--- config.mk ---
export PLATFORM = asap7
export DESIGN_NAME = control_unit_fsm_flat
export DESIGN_NICKNAME = d
export VERILOG_FILES = /design/src/rtl/control_unit_fsm_pkg.sv /design/src/rtl/control_unit_fsm_if.sv /design/src/rtl/control_unit_fsm_decode.sv /design/src/rtl/control_unit_fsm.sv /design/src/flat_wrapper.sv
export SDC_FILE = /design/constraint.sdc
export NUM_CORES = 1
export LEC_CHECK = 0
export BUFFER_PORTS_ARGS = -buffer_cell BUFx2_ASAP7_75t_R
export CORE_MARGIN = 1
export CORE_UTILIZATION = 40
export CORNER = WC
export DETAILED_ROUTE_END_ITERATION = 8
export PLACE_DENSITY = 0.69
export SLEW_MARGIN = 15
export SYNTH_ARGS = -nofsm -noshare
export SYNTH_HDL_FRONTEND = slang
export SYNTH_SLANG_ARGS = --single-unit
--- constraint.sdc ---
# times in ps, capacitances in fF
create_clock -name clock -period 470 [get_ports clock]
set_clock_uncertainty 20 [all_clocks]
set_input_delay 70.5 -clock clock [delete_from_list [all_inputs] [get_ports clock]]
set_output_delay 70.5 -clock clock [all_outputs]
set_load 1 [all_outputs]
--- src/rtl/control_unit_fsm_pkg.sv ---
// Shared opcodes, ALU op codes, FSM states and instruction classes for control_unit_fsm.
package cu_pkg;

    localparam logic [4:0] OP_LD   = 5'h00;
    localparam logic [4:0] OP_ST   = 5'h02;
    localparam logic [4:0] OP_ADD  = 5'h03;
    localparam logic [4:0] OP_ROL  = 5'h0B;
    localparam logic [4:0] OP_ADDI = 5'h0C;
    localparam logic [4:0] OP_ANDI = 5'h0D;
    localparam logic [4:0] OP_ORI  = 5'h0E;
    localparam logic [4:0] OP_MUL  = 5'h0F;
    localparam logic [4:0] OP_DIV  = 5'h10;
    localparam logic [4:0] OP_MFHI = 5'h17;
    localparam logic [4:0] OP_MFLO = 5'h18;
    localparam logic [4:0] OP_NOP  = 5'h19;
    localparam logic [4:0] OP_HALT = 5'h1A;

    localparam logic [4:0] ALU_ADD = 5'h03;
    localparam logic [4:0] ALU_AND = 5'h05;
    localparam logic [4:0] ALU_OR  = 5'h06;

    // T3 is DECODE; T4..T7 are the execute steps that follow it
    typedef enum logic [3:0] {
        S_RST, S_STEP_WAIT, S_T0, S_T1, S_T2, S_T3, S_T4, S_T5, S_T6, S_T7, S_HALT
    } cu_state_t;

    typedef enum logic [3:0] {
        CL_ALU_R, CL_ALU_I, CL_LD, CL_ST, CL_MULDIV,
        CL_MFHI, CL_MFLO, CL_NOP, CL_HALT, CL_ILL
    } cu_class_t;

endpackage

--- src/rtl/control_unit_fsm_if.sv ---
// Control-unit <-> datapath/memory bundle; the step input exists only with CU_SINGLE_STEP_EN.
interface control_unit_fsm_if;

    logic [31:0] ir;
    logic        mem_ready;
    logic        stop;
`ifdef CU_SINGLE_STEP_EN
    logic        step;
`endif
    logic PCout, ZLowout, ZHighout, MDRout, HIout, LOout, Cout, InPortout;
    logic MAR_enable, MDR_enable, IR_enable, Y_enable, PC_enable;
    logic Z_low_enable, Z_high_enable, HI_enable, LO_enable;
    logic IncPC, Read, Write;
    logic GRA, GRB, GRC, Rin, Rout, BAout;
    logic [4:0] operation;
    logic run, fault, illegal, instr_done;

    modport master (
        input  ir, mem_ready, stop,
`ifdef CU_SINGLE_STEP_EN
        input  step,
`endif
        output PCout, ZLowout, ZHighout, MDRout, HIout, LOout, Cout, InPortout,
        output MAR_enable, MDR_enable, IR_enable, Y_enable, PC_enable,
        output Z_low_enable, Z_high_enable, HI_enable, LO_enable,
        output IncPC, Read, Write, GRA, GRB, GRC, Rin, Rout, BAout,
        output operation, run, fault, illegal, instr_done
    );

    modport slave (
        output ir, mem_ready, stop,
`ifdef CU_SINGLE_STEP_EN
        output step,
`endif
        input  PCout, ZLowout, ZHighout, MDRout, HIout, LOout, Cout, InPortout,
        input  MAR_enable, MDR_enable, IR_enable, Y_enable, PC_enable,
        input  Z_low_enable, Z_high_enable, HI_enable, LO_enable,
        input  IncPC, Read, Write, GRA, GRB, GRC, Rin, Rout, BAout,
        input  operation, run, fault, illegal, instr_done
    );

endinterface

--- src/rtl/control_unit_fsm_decode.sv ---
// Combinational opcode classifier: instruction class plus the ALU op used in its Z-load step.
module cu_opcode_decode
    import cu_pkg::*;
(
    input  logic [4:0] i_opcode,
    output cu_class_t  o_class,
    output logic [4:0] o_aluOp
);

    always_comb begin
        o_class = CL_ILL;
        o_aluOp = '0;
        if (i_opcode >= OP_ADD && i_opcode <= OP_ROL) begin
            o_class = CL_ALU_R;
            o_aluOp = i_opcode;
        end else begin
            case (i_opcode)
                OP_LD:   begin o_class = CL_LD;     o_aluOp = ALU_ADD;  end
                OP_ST:   begin o_class = CL_ST;     o_aluOp = ALU_ADD;  end
                OP_ADDI: begin o_class = CL_ALU_I;  o_aluOp = ALU_ADD;  end
                OP_ANDI: begin o_class = CL_ALU_I;  o_aluOp = ALU_AND;  end
                OP_ORI:  begin o_class = CL_ALU_I;  o_aluOp = ALU_OR;   end
                OP_MUL,
                OP_DIV:  begin o_class = CL_MULDIV; o_aluOp = i_opcode; end
                OP_MFHI: o_class = CL_MFHI;
                OP_MFLO: o_class = CL_MFLO;
                OP_NOP:  o_class = CL_NOP;
                OP_HALT: o_class = CL_HALT;
                default: o_class = CL_ILL;
            endcase
        end
    end

endmodule

--- src/rtl/control_unit_fsm.sv ---
// Moore control FSM for the single-bus datapath: fetch, decode, execute, memory wait states, halt.
// Optional single-step gate at instruction boundaries is enabled by defining CU_SINGLE_STEP_EN.
module control_unit_fsm
    import cu_pkg::*;
#(
    parameter int MEM_TIMEOUT = 255
) (
    input logic               clock,
    input logic               clear,
    control_unit_fsm_if.master bus
);

    cu_state_t  r_state;
    logic [15:0] r_waitCnt;
    logic        r_fault;

    cu_class_t  w_class;
    logic [4:0] w_aluOp;
    cu_state_t  w_startState;
    cu_state_t  w_boundaryState;
    logic       w_inWait;

    cu_opcode_decode u_decode (
        .i_opcode (bus.ir[31:27]),
        .o_class  (w_class),
        .o_aluOp  (w_aluOp)
    );

`ifdef CU_SINGLE_STEP_EN
    assign w_startState = S_STEP_WAIT;
`else
    assign w_startState = S_T0;
`endif

    assign w_boundaryState = bus.stop ? S_HALT : w_startState;
    assign w_inWait = (r_state == S_T1)
                    || (r_state == S_T6 && w_class == CL_LD)
                    || (r_state == S_T7 && w_class == CL_ST);
    assign bus.fault = r_fault;

    // Wait counter is cleared on every cycle that does not stay in a wait state, so it restarts per access
    always_ff @(posedge clock or posedge clear) begin
        if (clear) begin
            r_state   <= S_RST;
            r_waitCnt <= '0;
            r_fault   <= 1'b0;
        end else begin
            r_waitCnt <= '0;
            if (w_inWait && !bus.mem_ready) begin
                if (MEM_TIMEOUT != 0 && int'(r_waitCnt) == MEM_TIMEOUT - 1) begin
                    r_fault <= 1'b1;
                    r_state <= S_HALT;
                end else begin
                    r_waitCnt <= r_waitCnt + 16'd1;
                end
            end else begin
                case (r_state)
                    S_RST: r_state <= w_startState;
`ifdef CU_SINGLE_STEP_EN
                    S_STEP_WAIT: begin
                        if (bus.stop)      r_state <= S_HALT;
                        else if (bus.step) r_state <= S_T0;
                    end
`endif
                    S_T0: r_state <= S_T1;
                    S_T1: r_state <= S_T2;
                    S_T2: r_state <= S_T3;
                    S_T3: begin
                        case (w_class)
                            CL_ALU_R, CL_ALU_I, CL_LD, CL_ST, CL_MULDIV: r_state <= S_T4;
                            CL_HALT: r_state <= S_HALT;
                            default: r_state <= w_boundaryState;
                        endcase
                    end
                    S_T4: r_state <= S_T5;
                    S_T5: begin
                        if (w_class == CL_ALU_R || w_class == CL_ALU_I) r_state <= w_boundaryState;
                        else                                            r_state <= S_T6;
                    end
                    S_T6: begin
                        if (w_class == CL_MULDIV) r_state <= w_boundaryState;
                        else                      r_state <= S_T7;
                    end
                    S_T7: r_state <= w_boundaryState;
                    default: r_state <= S_HALT;
                endcase
            end
        end
    end

    // Store's final Write step is a wait state, so its done pulse is qualified by mem_ready
    always_comb begin
        bus.PCout = 1'b0;  bus.ZLowout = 1'b0; bus.ZHighout = 1'b0; bus.MDRout = 1'b0;
        bus.HIout = 1'b0;  bus.LOout = 1'b0;   bus.Cout = 1'b0;     bus.InPortout = 1'b0;
        bus.MAR_enable = 1'b0; bus.MDR_enable = 1'b0; bus.IR_enable = 1'b0;
        bus.Y_enable = 1'b0;   bus.PC_enable = 1'b0;
        bus.Z_low_enable = 1'b0; bus.Z_high_enable = 1'b0;
        bus.HI_enable = 1'b0;    bus.LO_enable = 1'b0;
        bus.IncPC = 1'b0; bus.Read = 1'b0; bus.Write = 1'b0;
        bus.GRA = 1'b0; bus.GRB = 1'b0; bus.GRC = 1'b0;
        bus.Rin = 1'b0; bus.Rout = 1'b0; bus.BAout = 1'b0;
        bus.operation = '0;
        bus.illegal = 1'b0;
        bus.instr_done = 1'b0;
        bus.run = (r_state != S_RST) && (r_state != S_HALT);
        case (r_state)
            S_T0: begin bus.PCout = 1'b1; bus.MAR_enable = 1'b1; bus.IncPC = 1'b1; end
            S_T1: begin bus.Read = 1'b1; bus.MDR_enable = 1'b1; end
            S_T2: begin bus.MDRout = 1'b1; bus.IR_enable = 1'b1; end
            S_T3: begin
                case (w_class)
                    CL_ALU_R, CL_ALU_I: begin bus.GRB = 1'b1; bus.Rout = 1'b1; bus.Y_enable = 1'b1; end
                    CL_LD, CL_ST:       begin bus.GRB = 1'b1; bus.BAout = 1'b1; bus.Y_enable = 1'b1; end
                    CL_MULDIV:          begin bus.GRA = 1'b1; bus.Rout = 1'b1; bus.Y_enable = 1'b1; end
                    CL_MFHI: begin bus.HIout = 1'b1; bus.GRA = 1'b1; bus.Rin = 1'b1; bus.instr_done = 1'b1; end
                    CL_MFLO: begin bus.LOout = 1'b1; bus.GRA = 1'b1; bus.Rin = 1'b1; bus.instr_done = 1'b1; end
                    CL_ILL:  begin bus.illegal = 1'b1; bus.instr_done = 1'b1; end
                    default: bus.instr_done = 1'b1;
                endcase
            end
            S_T4: begin
                bus.operation = w_aluOp;
                bus.Z_low_enable = 1'b1;
                case (w_class)
                    CL_ALU_R:  begin bus.GRC = 1'b1; bus.Rout = 1'b1; end
                    CL_MULDIV: begin bus.GRB = 1'b1; bus.Rout = 1'b1; bus.Z_high_enable = 1'b1; end
                    default:   bus.Cout = 1'b1;
                endcase
            end
            S_T5: begin
                bus.ZLowout = 1'b1;
                case (w_class)
                    CL_LD, CL_ST: bus.MAR_enable = 1'b1;
                    CL_MULDIV:    bus.LO_enable = 1'b1;
                    default: begin bus.GRA = 1'b1; bus.Rin = 1'b1; bus.instr_done = 1'b1; end
                endcase
            end
            S_T6: begin
                case (w_class)
                    CL_LD: begin bus.Read = 1'b1; bus.MDR_enable = 1'b1; end
                    CL_ST: begin bus.GRA = 1'b1; bus.Rout = 1'b1; bus.MDR_enable = 1'b1; end
                    default: begin bus.ZHighout = 1'b1; bus.HI_enable = 1'b1; bus.instr_done = 1'b1; end
                endcase
            end
            S_T7: begin
                if (w_class == CL_ST) begin
                    bus.Write = 1'b1;
                    bus.instr_done = bus.mem_ready;
                end else begin
                    bus.MDRout = 1'b1; bus.GRA = 1'b1; bus.Rin = 1'b1; bus.instr_done = 1'b1;
                end
            end
            default: ;
        endcase
    end

endmodule

--- src/flat_wrapper.sv ---
// flat-port wrapper written by rule: the top's interface ports become plain ports
module control_unit_fsm_flat import cu_pkg::*;
#(
    parameter int MEM_TIMEOUT = 255
)
  (clock, clear, bus_ir, bus_mem_ready, bus_stop, bus_PCout, bus_ZLowout, bus_ZHighout, bus_MDRout, bus_HIout, bus_LOout, bus_Cout, bus_InPortout, bus_MAR_enable, bus_MDR_enable, bus_IR_enable, bus_Y_enable, bus_PC_enable, bus_Z_low_enable, bus_Z_high_enable, bus_HI_enable, bus_LO_enable, bus_IncPC, bus_Read, bus_Write, bus_GRA, bus_GRB, bus_GRC, bus_Rin, bus_Rout, bus_BAout, bus_operation, bus_run, bus_fault, bus_illegal, bus_instr_done);
  control_unit_fsm_if bus_i ();
  input logic clock;
  input logic clear;
  input wire logic [$bits(bus_i.ir)-1:0] bus_ir;
  input wire logic [$bits(bus_i.mem_ready)-1:0] bus_mem_ready;
  input wire logic [$bits(bus_i.stop)-1:0] bus_stop;
  output wire logic [$bits(bus_i.PCout)-1:0] bus_PCout;
  output wire logic [$bits(bus_i.ZLowout)-1:0] bus_ZLowout;
  output wire logic [$bits(bus_i.ZHighout)-1:0] bus_ZHighout;
  output wire logic [$bits(bus_i.MDRout)-1:0] bus_MDRout;
  output wire logic [$bits(bus_i.HIout)-1:0] bus_HIout;
  output wire logic [$bits(bus_i.LOout)-1:0] bus_LOout;
  output wire logic [$bits(bus_i.Cout)-1:0] bus_Cout;
  output wire logic [$bits(bus_i.InPortout)-1:0] bus_InPortout;
  output wire logic [$bits(bus_i.MAR_enable)-1:0] bus_MAR_enable;
  output wire logic [$bits(bus_i.MDR_enable)-1:0] bus_MDR_enable;
  output wire logic [$bits(bus_i.IR_enable)-1:0] bus_IR_enable;
  output wire logic [$bits(bus_i.Y_enable)-1:0] bus_Y_enable;
  output wire logic [$bits(bus_i.PC_enable)-1:0] bus_PC_enable;
  output wire logic [$bits(bus_i.Z_low_enable)-1:0] bus_Z_low_enable;
  output wire logic [$bits(bus_i.Z_high_enable)-1:0] bus_Z_high_enable;
  output wire logic [$bits(bus_i.HI_enable)-1:0] bus_HI_enable;
  output wire logic [$bits(bus_i.LO_enable)-1:0] bus_LO_enable;
  output wire logic [$bits(bus_i.IncPC)-1:0] bus_IncPC;
  output wire logic [$bits(bus_i.Read)-1:0] bus_Read;
  output wire logic [$bits(bus_i.Write)-1:0] bus_Write;
  output wire logic [$bits(bus_i.GRA)-1:0] bus_GRA;
  output wire logic [$bits(bus_i.GRB)-1:0] bus_GRB;
  output wire logic [$bits(bus_i.GRC)-1:0] bus_GRC;
  output wire logic [$bits(bus_i.Rin)-1:0] bus_Rin;
  output wire logic [$bits(bus_i.Rout)-1:0] bus_Rout;
  output wire logic [$bits(bus_i.BAout)-1:0] bus_BAout;
  output wire logic [$bits(bus_i.operation)-1:0] bus_operation;
  output wire logic [$bits(bus_i.run)-1:0] bus_run;
  output wire logic [$bits(bus_i.fault)-1:0] bus_fault;
  output wire logic [$bits(bus_i.illegal)-1:0] bus_illegal;
  output wire logic [$bits(bus_i.instr_done)-1:0] bus_instr_done;
  assign bus_i.ir = bus_ir;
  assign bus_i.mem_ready = bus_mem_ready;
  assign bus_i.stop = bus_stop;
  assign bus_PCout = bus_i.PCout;
  assign bus_ZLowout = bus_i.ZLowout;
  assign bus_ZHighout = bus_i.ZHighout;
  assign bus_MDRout = bus_i.MDRout;
  assign bus_HIout = bus_i.HIout;
  assign bus_LOout = bus_i.LOout;
  assign bus_Cout = bus_i.Cout;
  assign bus_InPortout = bus_i.InPortout;
  assign bus_MAR_enable = bus_i.MAR_enable;
  assign bus_MDR_enable = bus_i.MDR_enable;
  assign bus_IR_enable = bus_i.IR_enable;
  assign bus_Y_enable = bus_i.Y_enable;
  assign bus_PC_enable = bus_i.PC_enable;
  assign bus_Z_low_enable = bus_i.Z_low_enable;
  assign bus_Z_high_enable = bus_i.Z_high_enable;
  assign bus_HI_enable = bus_i.HI_enable;
  assign bus_LO_enable = bus_i.LO_enable;
  assign bus_IncPC = bus_i.IncPC;
  assign bus_Read = bus_i.Read;
  assign bus_Write = bus_i.Write;
  assign bus_GRA = bus_i.GRA;
  assign bus_GRB = bus_i.GRB;
  assign bus_GRC = bus_i.GRC;
  assign bus_Rin = bus_i.Rin;
  assign bus_Rout = bus_i.Rout;
  assign bus_BAout = bus_i.BAout;
  assign bus_operation = bus_i.operation;
  assign bus_run = bus_i.run;
  assign bus_fault = bus_i.fault;
  assign bus_illegal = bus_i.illegal;
  assign bus_instr_done = bus_i.instr_done;
  control_unit_fsm #(.MEM_TIMEOUT(MEM_TIMEOUT)) u_core (.clock(clock), .clear(clear), .bus(bus_i));
endmodule
==> results of run 1 <==
-- worst max-delay path by stage --
stage / from / to / slack [ps] / cells past startpoint
after floorplan: u_core.r_waitCnt[1] / u_core.r_waitCnt[15] / -17 / 5
after global placement: u_core.r_waitCnt[4] / u_core.r_waitCnt[15] / -1 / 5
after detailed placement: u_core.r_waitCnt[4] / u_core.r_waitCnt[15] / -4 / 5
after CTS: u_core.r_state[2] / bus_GRA / -57 / 6
after global routing: u_core.r_state[2] / bus_Rin / -71 / 6
final: u_core.r_state[2] / bus_GRA / -60 / 6
-- flip-flops by register name (all words and copies together) (netlist names) --
name and cells:
u_core.bus.fault 1, u_core.r_state 4, u_core.r_waitCnt 16
-- stage by stage --
step	total power (W)	TNS (ps)	util [%]	worst slack, ps
6_report	0.00005571	-773.1	58.48	-60.35
5_1_grt	0.00005783	-1110	58.48	-71.38
3_5_place_dp	0.00003706	-4.021	53.41	-4.021
3_3_place_gp	0.00003699	-1.133	53.41	-1.133
2_1_floorplan	0.00003358	-17.24	-	-17.24
4_1_cts	0.00005535	-860.7	56.05	-57.37
-- synth_stat cells, types with 3 or more instances --
master / instances / area share, %
OR2x2: 8 / 2.7
AO21x1: 9 / 3.0
OR3x1: 10 / 3.3
OA211x2: 4 / 1.8
OR5x1: 5 / 2.2
AND4x1: 8 / 3.1
BUFx2: 22 / 6.1
OA21x2: 4 / 1.6
DFFASRHQNx1: 21 / 30
AND5x1: 3 / 1.3
AND3x1: 32 / 11
AND2x2: 13 / 4.3
AOI21x1: 3 / 1.3
OAI21x1: 9 / 4.0
INVx1: 15 / 2.5
NOR2x1: 8 / 2.7
AO32x1: 3 / 1.3
XOR2x2: 4 / 2.4
NAND2x1: 15 / 5.0
OR4x1: 7 / 2.7
AOI22x1: 3 / 1.7
-- power by group through the flow --
stage / Clock, W / Combinational, W / Sequential [W]
global placement: 0 / 0.0000122 / 0.0000248
detailed placement: 0 / 0.0000123 / 0.0000248
global route: 0.0000204 / 0.0000135 / 0.0000239
finish: 0.0000190 / 0.0000128 / 0.0000239
CTS: 0.0000189 / 0.0000125 / 0.0000239
floorplan: 0 / 0.00000877 / 0.0000248
-- cells by family (layout without fill, tap and decap cells) --
kind of cell              after synthesis  after routing  synth area share (%)
and+or+nand+nor                       111            111                 39.31
other                                   2             23                0.3341
xor gates and xnor gates                6              6                 3.675
buffers and inverters                  37            119                 8.630
AOI/OAI and AO/OA                      40             40                 17.65
DFF                                    21             21                 30.40
-- final cells by class --
cell class | instances | area share [%]
multi-input cells | 157 | 44.91
tie cells | 23 | 2.731
clock buffers | 4 | 0.7915
well taps | 58 | 4.590
repair buffers | 100 | 23.39
flip-flops and latches | 21 | 21.61
inverters | 15 | 1.979
-- per-layer routing --
layer  GRT usage (%)  vias up
M7                 0        -
M6                 0        0
M5             1.564        0
M4             2.271       29
M3             14.70      151
M2             16.36     1308
M1                 -      951
-- what timing repair did --
| action | 4_1_cts | 5_1_grt |
|---|---|---|
| setup buffers | 8 | 7 |
| gates resized for setup | 26 | 45 |
| endpoints found under the setup margin | 27 | 34 |
| pin swaps | 6 | 8 |
-- worst min-delay path, delay by kind of cell --
kind	cells	cell delay, ps
buffers and inverters	1	28
AO/OA/AOI/OAI	2	26
==> results.json, run 1 <==
{
  "hpwlAfterDp_um": 469.2,
  "design_area_um2": 36.84,
  "r2r_start": "u_core.r_state[1]",
  "drv_cap": 0,
  "wl_m3_um": 307,
  "ys.flop_type": "DFFASRHQNx1",
  "clk_pin_slew_ps": 57,
  "min_path_type": "primary input to flip-flop",
  "p_clk_share_pct": 34.1,
  "ant_nets": 0,
  "switchingPower_w": 0.00001999,
  "r2r_cells": 7,
  "timing.rr.end": "u_core.r_state[3]",
  "path_cells": "NAND2x2, NOR2x1, OA211x2, AO21x1, OR4x1, BUFx3",
  "max_stage_delay_ps": 124,
  "grt_start_max_net_pins": 22,
  "rsz0062_at_grt": "yes",
  "netlist_area_um2": 26.19,
  "drt_iter0_drc": 38,
  "grt-ovfl-total": 0,
  "fin_nets": 357,
  "critPathLaunchType": "flip-flop",
  "fill_cells": 385,
  "avgSynthCellArea_um2": 0.1207,
  "internal-power_w": 0.00003514,
  "dieWidth_um": 10.09,
  "multi_input_area_um2": 16.55,
  "clock_sinks": 21,
  "crit_type": "flip-flop to primary output",
  "swShare_pct": 35.88,
  "cts_max_level": 1,
  "ys_warn_count": 1,
  "num_vias": 2439,
  "final_cells": 378,
  "gp_congestion": 0.5729,
  "slew_headroom_pct": 57.11,
  "drtPass1Iterations": 3,
  "grt_usage_pct": 7.193,
  "worstHoldStart": "bus_stop",
  "ys_seq_elements": 21,
  "areaGrowthSynthToFinish_pct": 40.70,
  "clockBufferDepth": 2,
  "critPathCaptureType": "primary output",
  "highest_layer": "M5",
  "diodes": 0,
  "hold_buffers": 0,
  "tightest_slew_ps": 137.3,
  "crit_family": "flip-flops",
  "rows": 29,
  "min_to": "u_core.r_state[3]",
  "seqPwrFrac_pct": 43.0,
  "required_ps": 380,
  "drt-total-wl_um": 621,
  "cp.arrival_ps": 440,
  "violations": "negative setup slack",
  "wl_m4_um": 65,
  "mostFrequentLayoutCells": "BUFx2, BUFx3, AND3x1, DFFASRHQNx1, TIEHIx1",
  "total_leakage_power_nw": 580.3,
  "pwr-share-comb_pct": 22.9,
  "clk_latency_ps": 71,
  "vias_per_cell": 6.452,
  "netlist-cell-type-count": 29,
  "io_buffers": 41,
  "placed_area_um2": 33.65,
  "synthCells": 217,
  "critPathSlowestCell": "DFFASRHQNx1",
  "r2r_slack_ps": 8,
  "grt_pass1_vias": 2269,
  "ys_seq_area_share_pct": 30.40,
  "worst-path-max-fanout": 3,
  "avgRoutedWirePerCell_um": 1.643,
  "cts-buffers-inserted": 3,
  "layout.cells.most_common": "BUFx2",
  "design.core.area_um2": 63.00,
  "power.density_nw_per_um2": 1512,
  "worst_slack_ps": -60.35,
  "grt_pass1_wl_um": 981,
  "remaining_drc_errors": 0,
  "peakVddDrop_mv": 0.8402,
  "synthArstFlopShare_pct": 100.0,
  "status": "complete, but fails checks",
  "period_needed_ps": 530.3,
  "cts_tree": "built",
  "start_util_pct": 41.57,
  "hold_viol": 0,
  "fp.dieH_um": 10.09,
  "io_pins": 71,
  "setup_violations": 26,
  "fmax_mhz": 1886,
  "dp.cells": 361,
  "finalCritPeriodShare_pct": 112.8,
  "slew_violations": 0,
  "worst-path-buf-inv": 1,
  "regArea_um2": 7.961,
  "min_delay_path_depth": 3,
  "cts_root_buffer": "BUFx2",
  "holdWs_ps": 5.464,
  "dieArea_um2": 101.8,
  "drive_gt1_share_pct": 46.56,
  "drt-m2-wl_um": 225
}
Power figures use the tool's default switching activity.
==> inputs of run 2 (changes only) <==
--- a/config.mk
+++ b/config.mk
@@ -6,11 +6,13 @@
 export NUM_CORES = 1
 export LEC_CHECK = 0
 export BUFFER_PORTS_ARGS = -buffer_cell BUFx2_ASAP7_75t_R
+export CELL_PAD_IN_SITES_DETAIL_PLACEMENT = 2
+export CELL_PAD_IN_SITES_GLOBAL_PLACEMENT = 2
 export CORE_MARGIN = 1
-export CORE_UTILIZATION = 40
+export CORE_UTILIZATION = 28
 export CORNER = WC
 export DETAILED_ROUTE_END_ITERATION = 8
-export PLACE_DENSITY = 0.69
+export PLACE_DENSITY_LB_ADDON = 0.1
 export SLEW_MARGIN = 15
 export SYNTH_ARGS = -nofsm -noshare
 export SYNTH_HDL_FRONTEND = slang
==> results.json, run 2 (synthesized netlist as in run 1, its figures left out) <==
{
  "timing.rr.end": "u_core.r_state[3]",
  "cts_root_buffer": "BUFx2",
  "io_buffers": 41,
  "grt_start_max_net_pins": 14,
  "crit_type": "flip-flop to primary output",
  "rows": 35,
  "critPathCaptureType": "primary output",
  "slew_headroom_pct": 59.88,
  "clk_latency_ps": 75,
  "grt-ovfl-total": 0,
  "gp_congestion": 0.5635,
  "mostFrequentLayoutCells": "BUFx2, BUFx3, AND3x1, DFFASRHQNx1, TIEHIx1",
  "grt_pass1_wl_mm": 1.185,
  "grt_usage_pct": 6.740,
  "status": "complete, but fails checks",
  "dieWidth_um": 11.67,
  "wl_m3_um": 362,
  "r2r_slack_ps": -20,
  "power.density_nw_per_um2": 1540,
  "highest_layer": "M5",
  "cp.arrival_ps": 452,
  "critPathLaunchType": "flip-flop",
  "clockBufferDepth": 2,
  "peakVddDrop_mv": 0.7453,
  "period_needed_ps": 542.7,
  "diodes": 0,
  "r2r_cells": 9,
  "required_ps": 380,
  "cts_max_level": 1,
  "setup_violations": 32,
  "dieArea_um2": 136.2,
  "hpwlAfterDp_um": 590.5,
  "violations": "negative setup slack",
  "holdWs_ps": 16.62,
  "drt_iter0_drc": 47,
  "cts_tree": "built",
  "drt-m2-wl_um": 333,
  "hold_viol": 0,
  "start_util_pct": 28.83,
  "drv_cap": 0,
  "finalCritPeriodShare_pct": 115.5,
  "clk_pin_slew_ps": 66,
  "fp.dieH_um": 11.67,
  "drt-total-wl_um": 756,
  "path_cells": "NAND2x2, NOR2x1, OA211x2, AO21x1, OR4x1, BUFx3",
  "ant_nets": 0,
  "tightest_slew_ps": 128.4,
  "min_path_type": "primary input to asynchronous set/reset pin",
  "drtPass1Iterations": 2,
  "grt_pass1_vias": 2432,
  "largest_reg_flops": 16,
  "fin_nets": 359,
  "worst-path-max-fanout": 3,
  "rsz0062_at_grt": "yes",
  "avgRoutedWirePerCell_um": 1.929,
  "vias_per_cell": 6.347,
  "max_stage_delay_ps": 125,
  "largest-register": "u_core.r_waitCnt",
  "wl_m4_um": 32,
  "final_cells": 392,
  "worst_slack_ps": -72.75,
  "slew_violations": 0,
  "clock_sinks": 21,
  "design.core.area_um2": 90.83,
  "tns_ps": -1210,
  "critPathSlowestCell": "DFFASRHQNx1",
  "fmax_mhz": 1842,
  "dp.cells": 370,
  "remaining_drc_errors": 0,
  "num_vias": 2488,
  "total_leakage_power_nw": 585.8,
  "io_pins": 71,
  "drive_gt1_share_pct": 46.58,
  "areaGrowthSynthToFinish_pct": 43.09,
  "layout.cells.most_common": "BUFx2",
  "cts-buffers-inserted": 3,
  "r2r_start": "u_core.r_state[1]"
}
-- run 2: repair_timing --
| item | CTS | global route |
|---|---|---|
| endpoints found under the setup margin | 27 | 36 |
| gates resized for setup | 58 | 11 |
| hold endpoints to repair | 10 | 0 |
| pin swaps | 12 | 6 |
| setup buffers | 10 | 9 |
| hold buffers | 2 | 0 |
-- run 2: layer usage --
metal  track usage (%)  vias up
M1                   -      955
M2               16.15     1400
M3               13.49      102
M4               1.094       31
M5               1.898        0
M6                   0        0
M7                   0        -
-- run 2: how the worst max path moves through the flow --
| stage | from | to | slack [ps] | cells past startpoint |
|---|---|---|---|---|
| 2_1_floorplan | u_core.r_waitCnt[1] | u_core.r_waitCnt[15] | -17 | 5 |
| 3_3_place_gp | bus_ir[28] | bus_Rout | 4 | 7 |
| 3_5_place_dp | bus_ir[28] | bus_Rout | 3 | 7 |
| 4_1_cts | u_core.r_state[2] | bus_GRA | -73 | 6 |
| 5_1_grt | u_core.r_state[2] | bus_GRA | -92 | 6 |
| 6_report | u_core.r_state[2] | bus_GRA | -73 | 6 |
-- run 2: power by group --
part	switching, W	leakage (nW)	internal [W]
clock network	0.0000145	4.24	0.00000612
logic	0.00000784	540	0.00000479
registers	0	41.5	0.0000239
total	0.0000223	586	0.0000348
-- run 2: critical path: cells and delay by family, from the launching register on --
family                 cells  cell delay (ps)
AND/OR/NAND/NOR            3              113
flip-flops                 1              125
AO/OA/AOI/OAI              2              110
buffers and inverters      1               31
-- run 2: final cells by class --
cell class	instances	area, um^2
Clock buffer	3	0.2187
Clock inverter	1	0.08748
Fill cell	618	53.36
Inverter	15	0.6998
Multi-Input combinational cell	157	16.49
Sequential cell	21	7.961
Tap cell	70	2.041
Tie cell	23	1.006
Timing Repair Buffer	102	8.967
-- run 2: through the flow --
| step | power (W) | setup slack (ps) | area, um^2 | utilization [%] |
|---|---|---|---|---|
| global route | 0.00005997 | -91.73 | 37.47 | 41.25 |
| global placement | 0.00003742 | 3.626 | 34.03 | 37.46 |
| floorplan | 0.00003358 | -17.24 | 27.16 | - |
| finish | 0.00005770 | -72.75 | 37.47 | 41.25 |
| CTS | 0.00005812 | -72.65 | 36.77 | 40.48 |
| detailed placement | 0.00003747 | 3.015 | 34.03 | 37.46 |
